==> config.mk <==
export PLATFORM = ihp-sg13g2
export DESIGN_NAME = seq_scan_ctrl
export DESIGN_NICKNAME = d
export VERILOG_FILES = /design/src/rtl/seq_scan_ctrl.sv
export SDC_FILE = /design/constraint.sdc
export NUM_CORES = 1
export LEC_CHECK = 0
export BUFFER_PORTS_ARGS = -buffer_cell sg13g2_buf_1
export CORE_UTILIZATION = 42
export CTS_CLUSTER_SIZE = 8
export DETAILED_ROUTE_END_ITERATION = 6
export GPL_TIMING_DRIVEN = 0
export HOLD_SLACK_MARGIN = 0.06
export PLACE_DENSITY = 0.66
export SETUP_SLACK_MARGIN = 0.15
export SLEW_MARGIN = 20
export SYNTH_ARGS = -nofsm -noshare
export SYNTH_HDL_FRONTEND = slang
export SYNTH_SLANG_ARGS = --single-unit
==> constraint.sdc <==
create_clock -name clk -period 1.6 [get_ports clk]
set_input_delay 0.32 -clock clk [delete_from_list [all_inputs] [get_ports clk]]
set_output_delay 0.32 -clock clk [all_outputs]
set_load 0.02 [all_outputs]
==> src/rtl/seq_scan_ctrl.sv <==
// Word-fed serial pattern detector sequencer: accepts words over valid/ready,
// shifts them MSB-first through a programmable 1..PW bit matcher, counts matches.
module seq_scan_ctrl #(
  parameter int DW = 8,
  parameter int PW = 8,
  parameter int NW = 8,
  parameter int CW = 8,
  parameter int LW = $clog2(PW + 1)
) (
  input  logic          clk,
  input  logic          rst,
  input  logic          start,
  input  logic [PW-1:0] pattern,
  input  logic [LW-1:0] pat_len,
  input  logic          overlap,
  input  logic [NW-1:0] num_words,
  input  logic [DW-1:0] data_in,
  input  logic          data_valid,
  output logic          data_ready,
  output logic          busy,
  output logic          match,
  output logic [CW-1:0] match_count,
  output logic          done
);

  localparam int BW = $clog2(DW);
  localparam logic [LW-1:0] PW_L = LW'(PW);

  typedef enum logic [1:0] {
    IDLE  = 2'd0,
    LOAD  = 2'd1,
    SHIFT = 2'd2,
    DONE  = 2'd3
  } state_t;

  state_t state_q, state_d;

  // Job configuration, latched on an accepted start.
  logic [PW-1:0] pat_q;
  logic [LW-1:0] len_q;
  logic          ovl_q;
  logic [NW-1:0] words_left_q;

  // Serial datapath.
  logic [DW-1:0] shreg_q;
  logic [BW-1:0] bit_cnt_q;
  logic [PW-2:0] hist_q;
  logic [LW-1:0] fill_q;
  logic          match_q;
  logic [CW-1:0] match_count_q;

  logic          last_bit;
  logic          last_word;
  logic [LW-1:0] len_clamped;
  logic [PW-1:0] cand;
  logic [PW-1:0] len_mask;
  logic          window_full;
  logic          hit;
  logic [LW-1:0] fill_d;

  assign last_bit  = (bit_cnt_q == BW'(DW - 1));
  assign last_word = (words_left_q == NW'(1));

  // ---------------------------------------------------------------------------
  // FSM
  // ---------------------------------------------------------------------------
  always_ff @(posedge clk) begin
    // NOTE: sequential state uses non-blocking assignments so every register
    // samples pre-edge values, independent of statement order.
    if (rst) state_q <= IDLE;
    else     state_q <= state_d;
  end

  always_comb begin
    // NOTE: every output of this block gets a default first, so no path can
    // leave one unassigned and infer a latch.
    state_d    = state_q;
    data_ready = 1'b0;
    busy       = 1'b0;
    done       = 1'b0;
    case (state_q)
      IDLE: begin
        if (start) state_d = (num_words == '0) ? DONE : LOAD;
      end
      LOAD: begin
        data_ready = 1'b1;
        busy       = 1'b1;
        if (data_valid) state_d = SHIFT;
      end
      SHIFT: begin
        busy = 1'b1;
        if (last_bit) state_d = last_word ? DONE : LOAD;
      end
      DONE: begin
        done    = 1'b1;
        state_d = IDLE;
      end
      default: state_d = IDLE;
    endcase
  end

  // ---------------------------------------------------------------------------
  // Match evaluation for the bit currently at the head of the shift register
  // ---------------------------------------------------------------------------
  always_comb begin
    len_clamped = pat_len;
    if (pat_len == '0)       len_clamped = LW'(1);
    else if (pat_len > PW_L) len_clamped = PW_L;
  end

  always_comb begin
    len_mask = '0;
    for (int i = 0; i < PW; i++) len_mask[i] = (LW'(i) < len_q);
  end

  assign cand        = {hist_q, shreg_q[DW-1]};
  // Only bits shifted since the last start or non-overlapping hit may match.
  assign window_full = ((LW+1)'(fill_q) + (LW+1)'(1)) >= (LW+1)'(len_q);
  assign hit         = (((cand ^ pat_q) & len_mask) == '0) && window_full;

  always_comb begin
    fill_d = fill_q;
    if (hit && !ovl_q)      fill_d = '0;
    else if (fill_q != PW_L) fill_d = fill_q + LW'(1);
  end

  // ---------------------------------------------------------------------------
  // Datapath registers
  // ---------------------------------------------------------------------------
  always_ff @(posedge clk) begin
    if (rst) begin
      pat_q         <= '0;
      len_q         <= '0;
      ovl_q         <= 1'b0;
      words_left_q  <= '0;
      shreg_q       <= '0;
      bit_cnt_q     <= '0;
      hist_q        <= '0;
      fill_q        <= '0;
      match_q       <= 1'b0;
      match_count_q <= '0;
    end else begin
      match_q <= 1'b0;
      case (state_q)
        IDLE: begin
          if (start) begin
            pat_q         <= pattern;
            len_q         <= len_clamped;
            ovl_q         <= overlap;
            words_left_q  <= num_words;
            match_count_q <= '0;
            hist_q        <= '0;
            fill_q        <= '0;
          end
        end
        LOAD: begin
          if (data_valid) begin
            shreg_q   <= data_in;
            bit_cnt_q <= '0;
          end
        end
        SHIFT: begin
          shreg_q   <= shreg_q << 1;
          bit_cnt_q <= bit_cnt_q + BW'(1);
          hist_q    <= cand[PW-2:0];
          fill_q    <= fill_d;
          match_q   <= hit;
          if (hit && (match_count_q != '1)) match_count_q <= match_count_q + CW'(1);
          if (last_bit) words_left_q <= words_left_q - NW'(1);
        end
        default: ;
      endcase
    end
  end

  assign match       = match_q;
  assign match_count = match_count_q;

endmodule

==> results.ini, run 1 <==
[yosys]
synth.most_common_cell=nand2_1
synth_area_per_cell_um2=14.8
yosysWarningCount=1
synth-seq-cells=54
synthTopCellsByArea=dfrbpq_1 47%, nand2_1 7.4%, o21ai_1 6.1%
ys_seq_area_frac=0.472
synth_top_area_frac=0.472
netlist_area_um2=5610
ys.flop_type=dfrbpq_1
synthCells=378
netlist_top_cells_count=57 x nand2_1, 54 x dfrbpq_1, 38 x o21ai_1
synth_area_leader_cell=dfrbpq_1
ys_types=29

[clock_network]
htree_levels=3
cts_num_sinks=54
clockBufferDepth=2
cts_made_buffers=9
clock-root-buffer=buf_4
path_clk_slew_ns=0.05
cts_tree=done
ctsHoldBuffers=0
insertion_delay_ns=0.24

[placed_design]
dp_cells=496
hpwlAfterDp_um=8890
portBuffers=44
gp_congestion=0.516

[detailed_routing]
wl_metal4_um=607
wl_metal2_um=5780
ant_nets=0
first_pass_iters=4
wl_per_cell_um=21.9
drcViolationCount=0
num_vias=3028
wl_um=11500
viasPerCell=5.78
metal3_length_um=5080
initialDrtViolationCount=189

[flow_run]
drv_cap=0

[die]
ios=45
die_w_um=151
start_util=0.429
rows=30
die_area_um2=22700
core_area_um2=13100
n_tap_cell=0
die_h_um=151

[sta]
drv_fanout=0
post-route-period-util=0.907
tightest_slew_ns=0.248
min_period_ns=1.45
finalMaxSlewViolations=0
setup_violations=0
fmaxAchievable_mhz=689
rsz0062_at_grt=true
finalHoldViolCount=0
slew_headroom=0.901
skew_ns=0.00810

[global_routing]
antenna_found_initial=0
grtUsageTotal=0.0696
grt_max_degree=9
grt_pass1_vias=2996
grt_pass1_wl_um=18000
gr-total-overflow=0

[setup_path]
cp_max_fo=7
endpoint_kind=flip-flop
slowest_delay_ns=0.23
rr_startpoint=fill_q[1]
setup.worst_path.start=fill_q[1]
r2r-end=match_count[6]
regToRegSetupSlack_ns=0.15
cp_slowest_cell=or4_1
cp.arrival_ns=1.57
crit_type=flip-flop to flip-flop
cp_cell_sequence=buf_8, buf_16, nand3_1, and2_1, o21ai_1, nand4_1, buf_2, or4_1, mux2_1
startpoint_type=flip-flop
reg2reg_depth=9
cp.required_ns=1.72

[cells_and_area]
drive_gt1_frac=0.0840
area_growth_pct=24.0
finalNetCount=557
antenna_cells=0
final_cells=524
nFillCells=792
post-route-util=0.532

[hold_path]
min_to=pat_q[2]
worstHoldStart=pattern[2]
worstHoldPathType=input pin to flip-flop
min_path_cells=3

[power_and_ir_drop]
powerDensity_nw_per_um2=421
p_leak_nw=405
irDropWorstVdd_uv=3860

[run_status]
status=complete, no violations

[timing repair]
action                     in CTS  in global routing
setup endpoints to repair      33                 37
pin swaps                       6                 12
setup buffers                   4                 13
gates resized for setup        26                 21
[final cells by class]
cell class | count | area [um^2] | share of cell area
timing repair buffer | 82 | 740 | 0.106
clock buffer | 9 | 131 | 0.0188
inverter | 21 | 114 | 0.0164
tie | 54 | 392 | 0.0564
multi-input combinational | 282 | 2710 | 0.390
clock inverter | 2 | 10.9 | 0.00157
buffer | 20 | 201 | 0.0290
sequential | 54 | 2650 | 0.382
[flip-flops by register name, summed over array words and instances (netlist names)]
name	count
bit_cnt_q	3
match	1
hist_q	7
ovl_q	1
state_q	2
words_left_q	8
shreg_q	8
match_count	8
len_q	4
fill_q	4
pat_q	8
[per-stage QoR]
stage	total power, mW	hold WS (ns)	setup TNS (ns)	cell area [um^2]	setup WS [ns]
floorplan	2.24	0.275	0	5990	0.369
global placement	2.35	0.292	0	6310	0.0276
detailed placement	2.37	0.293	-1.50	6460	-0.140
CTS	2.91	0.232	0	6720	0.112
global route	3.05	0.225	0	6950	0.0750
finish	2.93	0.246	0	6950	0.149
[worst max-delay path, delay by kind of cell, from the launching register on]
family                 cells  cell delay [ns]
buffers and inverters      3             0.26
and+or+nand+nor            4             0.61
AOI/OAI and AO/OA          1             0.12
muxes                      1             0.14
DFF                        1             0.20
[per-layer routing]
layer / vias to the layer above / global-route usage / share of wire
Metal5: - / 0 / 0.000087
Metal4: 2 / 0.00265 / 0.053
Metal3: 103 / 0.110 / 0.44
Metal2: 1326 / 0.172 / 0.50
Metal1: 1597 / - / -
[worst max-delay path by stage]
| stage | end | slack (ns) | depth (start not counted) |
|---|---|---|---|
| global placement | ovl_q | 0.03 | 6 |
| CTS | busy | 0.11 | 8 |
| finish | match_count[6] | 0.15 | 9 |
| floorplan | match_count[4] | 0.37 | 7 |
| detailed placement | words_left_q[5] | -0.14 | 10 |
| global route | match_count[6] | 0.07 | 7 |
[cells by family (layout without fill, tap and decap cells)]
family / Yosys count / count (layout) / synth area share
other cells: 1 / 54 / 0.00129
simple gates: 175 / 175 / 0.270
xor+xnor: 12 / 12 / 0.0311
flops: 54 / 54 / 0.472
mux: 5 / 5 / 0.0162
buf+inv: 41 / 134 / 0.0505
compound gates: 90 / 90 / 0.160
[layout by cell type, fill, tap and decap left out, types with 20 or more instances in the layout]
cell type	Yosys	routed
buf_1	15	81
nand2_1	57	55
tiehi	1	54
dfrbpq_1	54	50
o21ai_1	38	38
nor2_1	32	31
inv_1	21	23
nand3_1	21	21
a22oi_1	21	21
a21oi_1	22	20
[report_power, final]
group | switching (mW) | internal [mW]
Clock | 0.300 | 0.212
Sequential | 0.0394 | 1.92
Combinational | 0.267 | 0.189
Total | 0.607 | 2.32
Power figures use the tool's default switching activity.
==> inputs of run 2 (changes only) <==
--- a/config.mk
+++ b/config.mk
@@ -6,6 +6,8 @@
 export NUM_CORES = 1
 export LEC_CHECK = 0
 export BUFFER_PORTS_ARGS = -buffer_cell sg13g2_buf_1
+export CAP_MARGIN = 20
+export CORE_ASPECT_RATIO = 0.5
 export CORE_UTILIZATION = 42
 export CTS_CLUSTER_SIZE = 8
 export DETAILED_ROUTE_END_ITERATION = 6
==> results.ini, run 2 (synthesized netlist as in run 1, its figures left out) <==
[run_status]
status=complete, no violations

[sta]
min_period_ns=1.52
layout_setup_ws_ns=0.0761
rsz0062_at_grt=true
setup_violations=0
finalMaxSlewViolations=0
hold_ws_ns=0.296
skew_ns=0.00501
tightest_slew_ns=0.271
fmaxAchievable_mhz=656
drv_fanout=0
slew_headroom=0.892
finalHoldViolCount=0
post-route-period-util=0.952

[detailed_routing]
wl_metal2_um=6190
wl_per_cell_um=23.1
first_pass_iters=4
viasPerCell=5.81
wl_um=12200
metal3_length_um=5570
num_vias=3081
wl_metal4_um=456
drcViolationCount=0
ant_nets=0
initialDrtViolationCount=203

[cells_and_area]
seqCellArea_um2=2650
fin_area_um2=7060
multi_input_area_um2=2700
final_cells=530
finalNetCount=563
nFillCells=750
layout_common_cells=81 x buf_1, 54 x nand2_1, 54 x tiehi
antenna_cells=0
area_growth_pct=25.9
final_common_cell=buf_1
drive_gt1_frac=0.0887

[die]
die_area_um2=23200
rows=21
n_tap_cell=0
start_util=0.434
die_w_um=198
ios=45
die_h_um=117
core_area_um2=12900

[flow_run]
drv_cap=0

[setup_path]
startpoint_type=flip-flop
crit_type=flip-flop to flip-flop
cp_max_fo=6
cp.required_ns=1.65
cp.arrival_ns=1.58
endpoint_kind=flip-flop

[power_and_ir_drop]
total_power_mw=3.18
powerDensity_nw_per_um2=450
p_leak_nw=397
irDropWorstVdd_uv=4540

[clock_network]
clock-root-buffer=buf_8
cts_made_buffers=9
cts_tree=done
htree_levels=3
clockBufferDepth=2
cts_num_sinks=54
path_clk_slew_ns=0.03
insertion_delay_ns=0.18
ctsHoldBuffers=0

[global_routing]
grtUsageTotal=0.0709
grt_pass1_vias=3013
antenna_found_initial=0
gr-total-overflow=0
grt_max_degree=9
grt_pass1_wl_um=18900

[placed_design]
post_dp_cell_area_um2=6460
dp_slack_ns=-0.157
hpwlAfterDp_um=9090
portBuffers=44
gp_congestion=0.472
dp_cells=496

[hold_path]
worstHoldPathType=flip-flop to flip-flop

run 2: critical path: stages, from the launching register on:
cell and delay (ns):
dfrbpq_1 0.19, buf_8 0.08, buf_16 0.07, nand3_1 0.10, buf_1 0.10, buf_1 0.07
buf_1 0.07, buf_1 0.07, buf_1 0.08, buf_1 0.07, buf_1 0.07, buf_1 0.06
buf_1 0.06, buf_1 0.07, buf_1 0.07, xnor2_1 0.09, o21ai_1 0.08
run 2: metrics by stage:
stage                       TNS, ns  utilization
after global placement    -0.000290        0.489
after floorplan                   0            -
final                             0        0.547
after CTS                         0        0.523
after detailed placement      -2.06        0.500
after global routing        -0.0175        0.547
run 2: area by class of cell:
class | count | area share
buffer | 20 | 0.0267
clock buffer | 9 | 0.0301
clock inverter | 2 | 0.00154
inverter | 21 | 0.0162
sequential | 54 | 0.375
timing repair buffer | 88 | 0.113
multi-input combinational | 282 | 0.382
tie | 54 | 0.0555
run 2: repair_timing:
item / CTS / global route
resized for setup: 16 / 31
endpoints found under the setup margin: 44 / 42
setup buffers: 4 / 19
pin swaps: 5 / 11
run 2: worst paths after layout:
check,from,endpoint,slack [ns],depth (start not counted)
setup / recovery,fill_q[1],fill_q[3],0.08,16
hold / removal,match_count[7],match_count[7],0.30,2
setup reg to reg,fill_q[1],fill_q[3],0.08,16
hold reg to reg,match_count[7],match_count[7],0.30,2
run 2: layer usage:
layer   global-route usage  vias to the layer above  part of all wire
Metal4            0.000576                        0             0.037
Metal3               0.119                       90              0.46
Metal2               0.169                     1383              0.51
Metal1                   -                     1608                 -
Metal5                   0                        -                 0
run 2: report_power, final:
group | switching, mW | internal [mW] | total, mW
sequential | 0.0399 | 1.93 | 1.97
clock | 0.331 | 0.418 | 0.749
combinational | 0.270 | 0.187 | 0.458
==> inputs of run 3 (changes only) <==
--- a/config.mk
+++ b/config.mk
@@ -8,12 +8,12 @@
 export BUFFER_PORTS_ARGS = -buffer_cell sg13g2_buf_1
 export CAP_MARGIN = 20
 export CORE_ASPECT_RATIO = 0.5
-export CORE_UTILIZATION = 42
+export CORE_UTILIZATION = 45
 export CTS_CLUSTER_SIZE = 8
 export DETAILED_ROUTE_END_ITERATION = 6
 export GPL_TIMING_DRIVEN = 0
 export HOLD_SLACK_MARGIN = 0.06
-export PLACE_DENSITY = 0.66
+export PLACE_DENSITY = 0.7
 export SETUP_SLACK_MARGIN = 0.15
 export SLEW_MARGIN = 20
 export SYNTH_ARGS = -nofsm -noshare
==> results.ini, run 3 (synthesized netlist as in run 1, its figures left out) <==
[sta]
rsz0062_at_grt=true
finalMaxSlewViolations=0
finalSetupTns_ns=0
slew_headroom=0.896
finalHoldViolCount=0
drv_fanout=0
post-route-period-util=0.936
min_period_ns=1.50
hold_ws_ns=0.302
skew_ns=0.00376
tightest_slew_ns=0.260
setup_violations=0
fmaxAchievable_mhz=668

[power_and_ir_drop]
powerDensity_nw_per_um2=444
p_leak_nw=330
irDropWorstVdd_uv=5260

[die]
ios=45
rows=20
die_w_um=193
n_tap_cell=0
start_util=0.471
die_area_um2=22000
core_area_um2=11900
die_h_um=114

[cells_and_area]
area_growth_pct=27.4
layout_common_cells=83 x buf_1, 54 x nand2_1, 54 x tiehi
finalNetCount=567
antenna_cells=0
post-route-util=0.600
drive_gt1_frac=0.101
nFillCells=664
final_common_cell=buf_1
multi_input_area_um2=2710
seqCellArea_um2=2650
fin_area_um2=7150

[hold_path]
worstHoldPathType=flip-flop to flip-flop
min_to=ovl_q
min_path_cells=2
worstHoldStart=ovl_q

[global_routing]
grt_pass1_wl_um=19200
use_metal3=0.128
grt_pass1_vias=3042
gr-total-overflow=0
busiest_layer=Metal2
antenna_found_initial=0
grtUsagemetal4=0
grt_max_degree=9
grtUsageTotal=0.0778
grt_use_metal2=0.191

[setup_path]
cp_max_fo=4
endpoint_kind=flip-flop
cp.arrival_ns=1.55
reg2reg_depth=16
rr_startpoint=fill_q[1]
startpoint_type=flip-flop
regToRegSetupSlack_ns=0.10
cp.required_ns=1.65
crit_type=flip-flop to flip-flop
r2r-end=fill_q[3]

[detailed_routing]
initialDrtViolationCount=192
num_vias=2992
viasPerCell=5.60
drcViolationCount=0
ant_nets=0
wl_um=12200
wl_per_cell_um=22.9
first_pass_iters=4

[clock_network]
insertion_delay_ns=0.18
cts_num_sinks=54
clock-root-buffer=buf_8
cts_made_buffers=9
cts_tree=done
htree_levels=3
path_clk_slew_ns=0.03
clockBufferDepth=2

[placed_design]
post_dp_cell_area_um2=6460
hpwlAfterDp_um=9300
gp_congestion=0.484
portBuffers=44

[run_status]
status=complete, no violations

[flow_run]
drv_cap=0

## run 3: how the worst max path moves through the flow
stage          startpoint             end  slack [ns]  depth (start not counted)
6_report        fill_q[1]       fill_q[3]        0.10                         16
5_1_grt         fill_q[1]       fill_q[3]      -0.007                         16
4_1_cts        state_q[1]            busy        0.08                          8
3_5_place_dp    fill_q[1]       fill_q[2]       -0.08                         10
3_3_place_gp        start  match_count[5]        0.02                          7
2_1_floorplan    len_q[3]  match_count[4]        0.37                          7
## run 3: final cells by class
| cell class | instances | area share |
|---|---|---|
| plain buffers | 20 | 0.0269 |
| repair buffers | 92 | 0.120 |
| inverters | 21 | 0.0162 |
| clock inverters | 2 | 0.00152 |
| clock buffers | 9 | 0.0297 |
| multi-input cells | 282 | 0.379 |
| tie cells | 54 | 0.0548 |
| flip-flops and latches | 54 | 0.371 |
## run 3: critical path: stages, from the launching register on
cell and delay [ns]:
dfrbpq_1 0.19, buf_8 0.08, buf_16 0.07, nand3_1 0.11, buf_1 0.11, buf_1 0.08
buf_1 0.06, buf_1 0.06, buf_1 0.06, buf_1 0.06, buf_1 0.06, buf_1 0.06
buf_1 0.06, buf_2 0.07, buf_1 0.07, xnor2_1 0.09, o21ai_1 0.08
## run 3: power by group
part | internal (mW) | total, mW | switching, mW
clock network | 0.418 | 0.740 | 0.322
registers | 1.93 | 1.97 | 0.0392
logic | 0.189 | 0.464 | 0.274
total | 2.54 | 3.17 | 0.635
## run 3: metal layers
| metal | wire, um | up-vias |
|---|---|---|
| Metal5 | 0 | - |
| Metal1 | - | 1613 |
| Metal4 | 313 | 0 |
| Metal2 | 6290 | 1315 |
| Metal3 | 5620 | 64 |
## run 3: per-stage QoR
step	power, mW	worst slack, ns	instances
2_1_floorplan	2.24	0.369	431
3_3_place_gp	2.35	0.0199	475
3_5_place_dp	2.38	-0.0832	496
4_1_cts	3.14	0.0801	520
5_1_grt	3.30	-0.00690	534
6_report	3.17	0.102	534
## run 3: timing repair
action | 4_1_cts | 5_1_grt
resized for setup | 20 | 37
hold endpoints to repair | 0 | 0
pin swaps | 5 | 27
setup buffers | 13 | 14
hold buffers | 0 | 0
endpoints found under the setup margin | 38 | 46
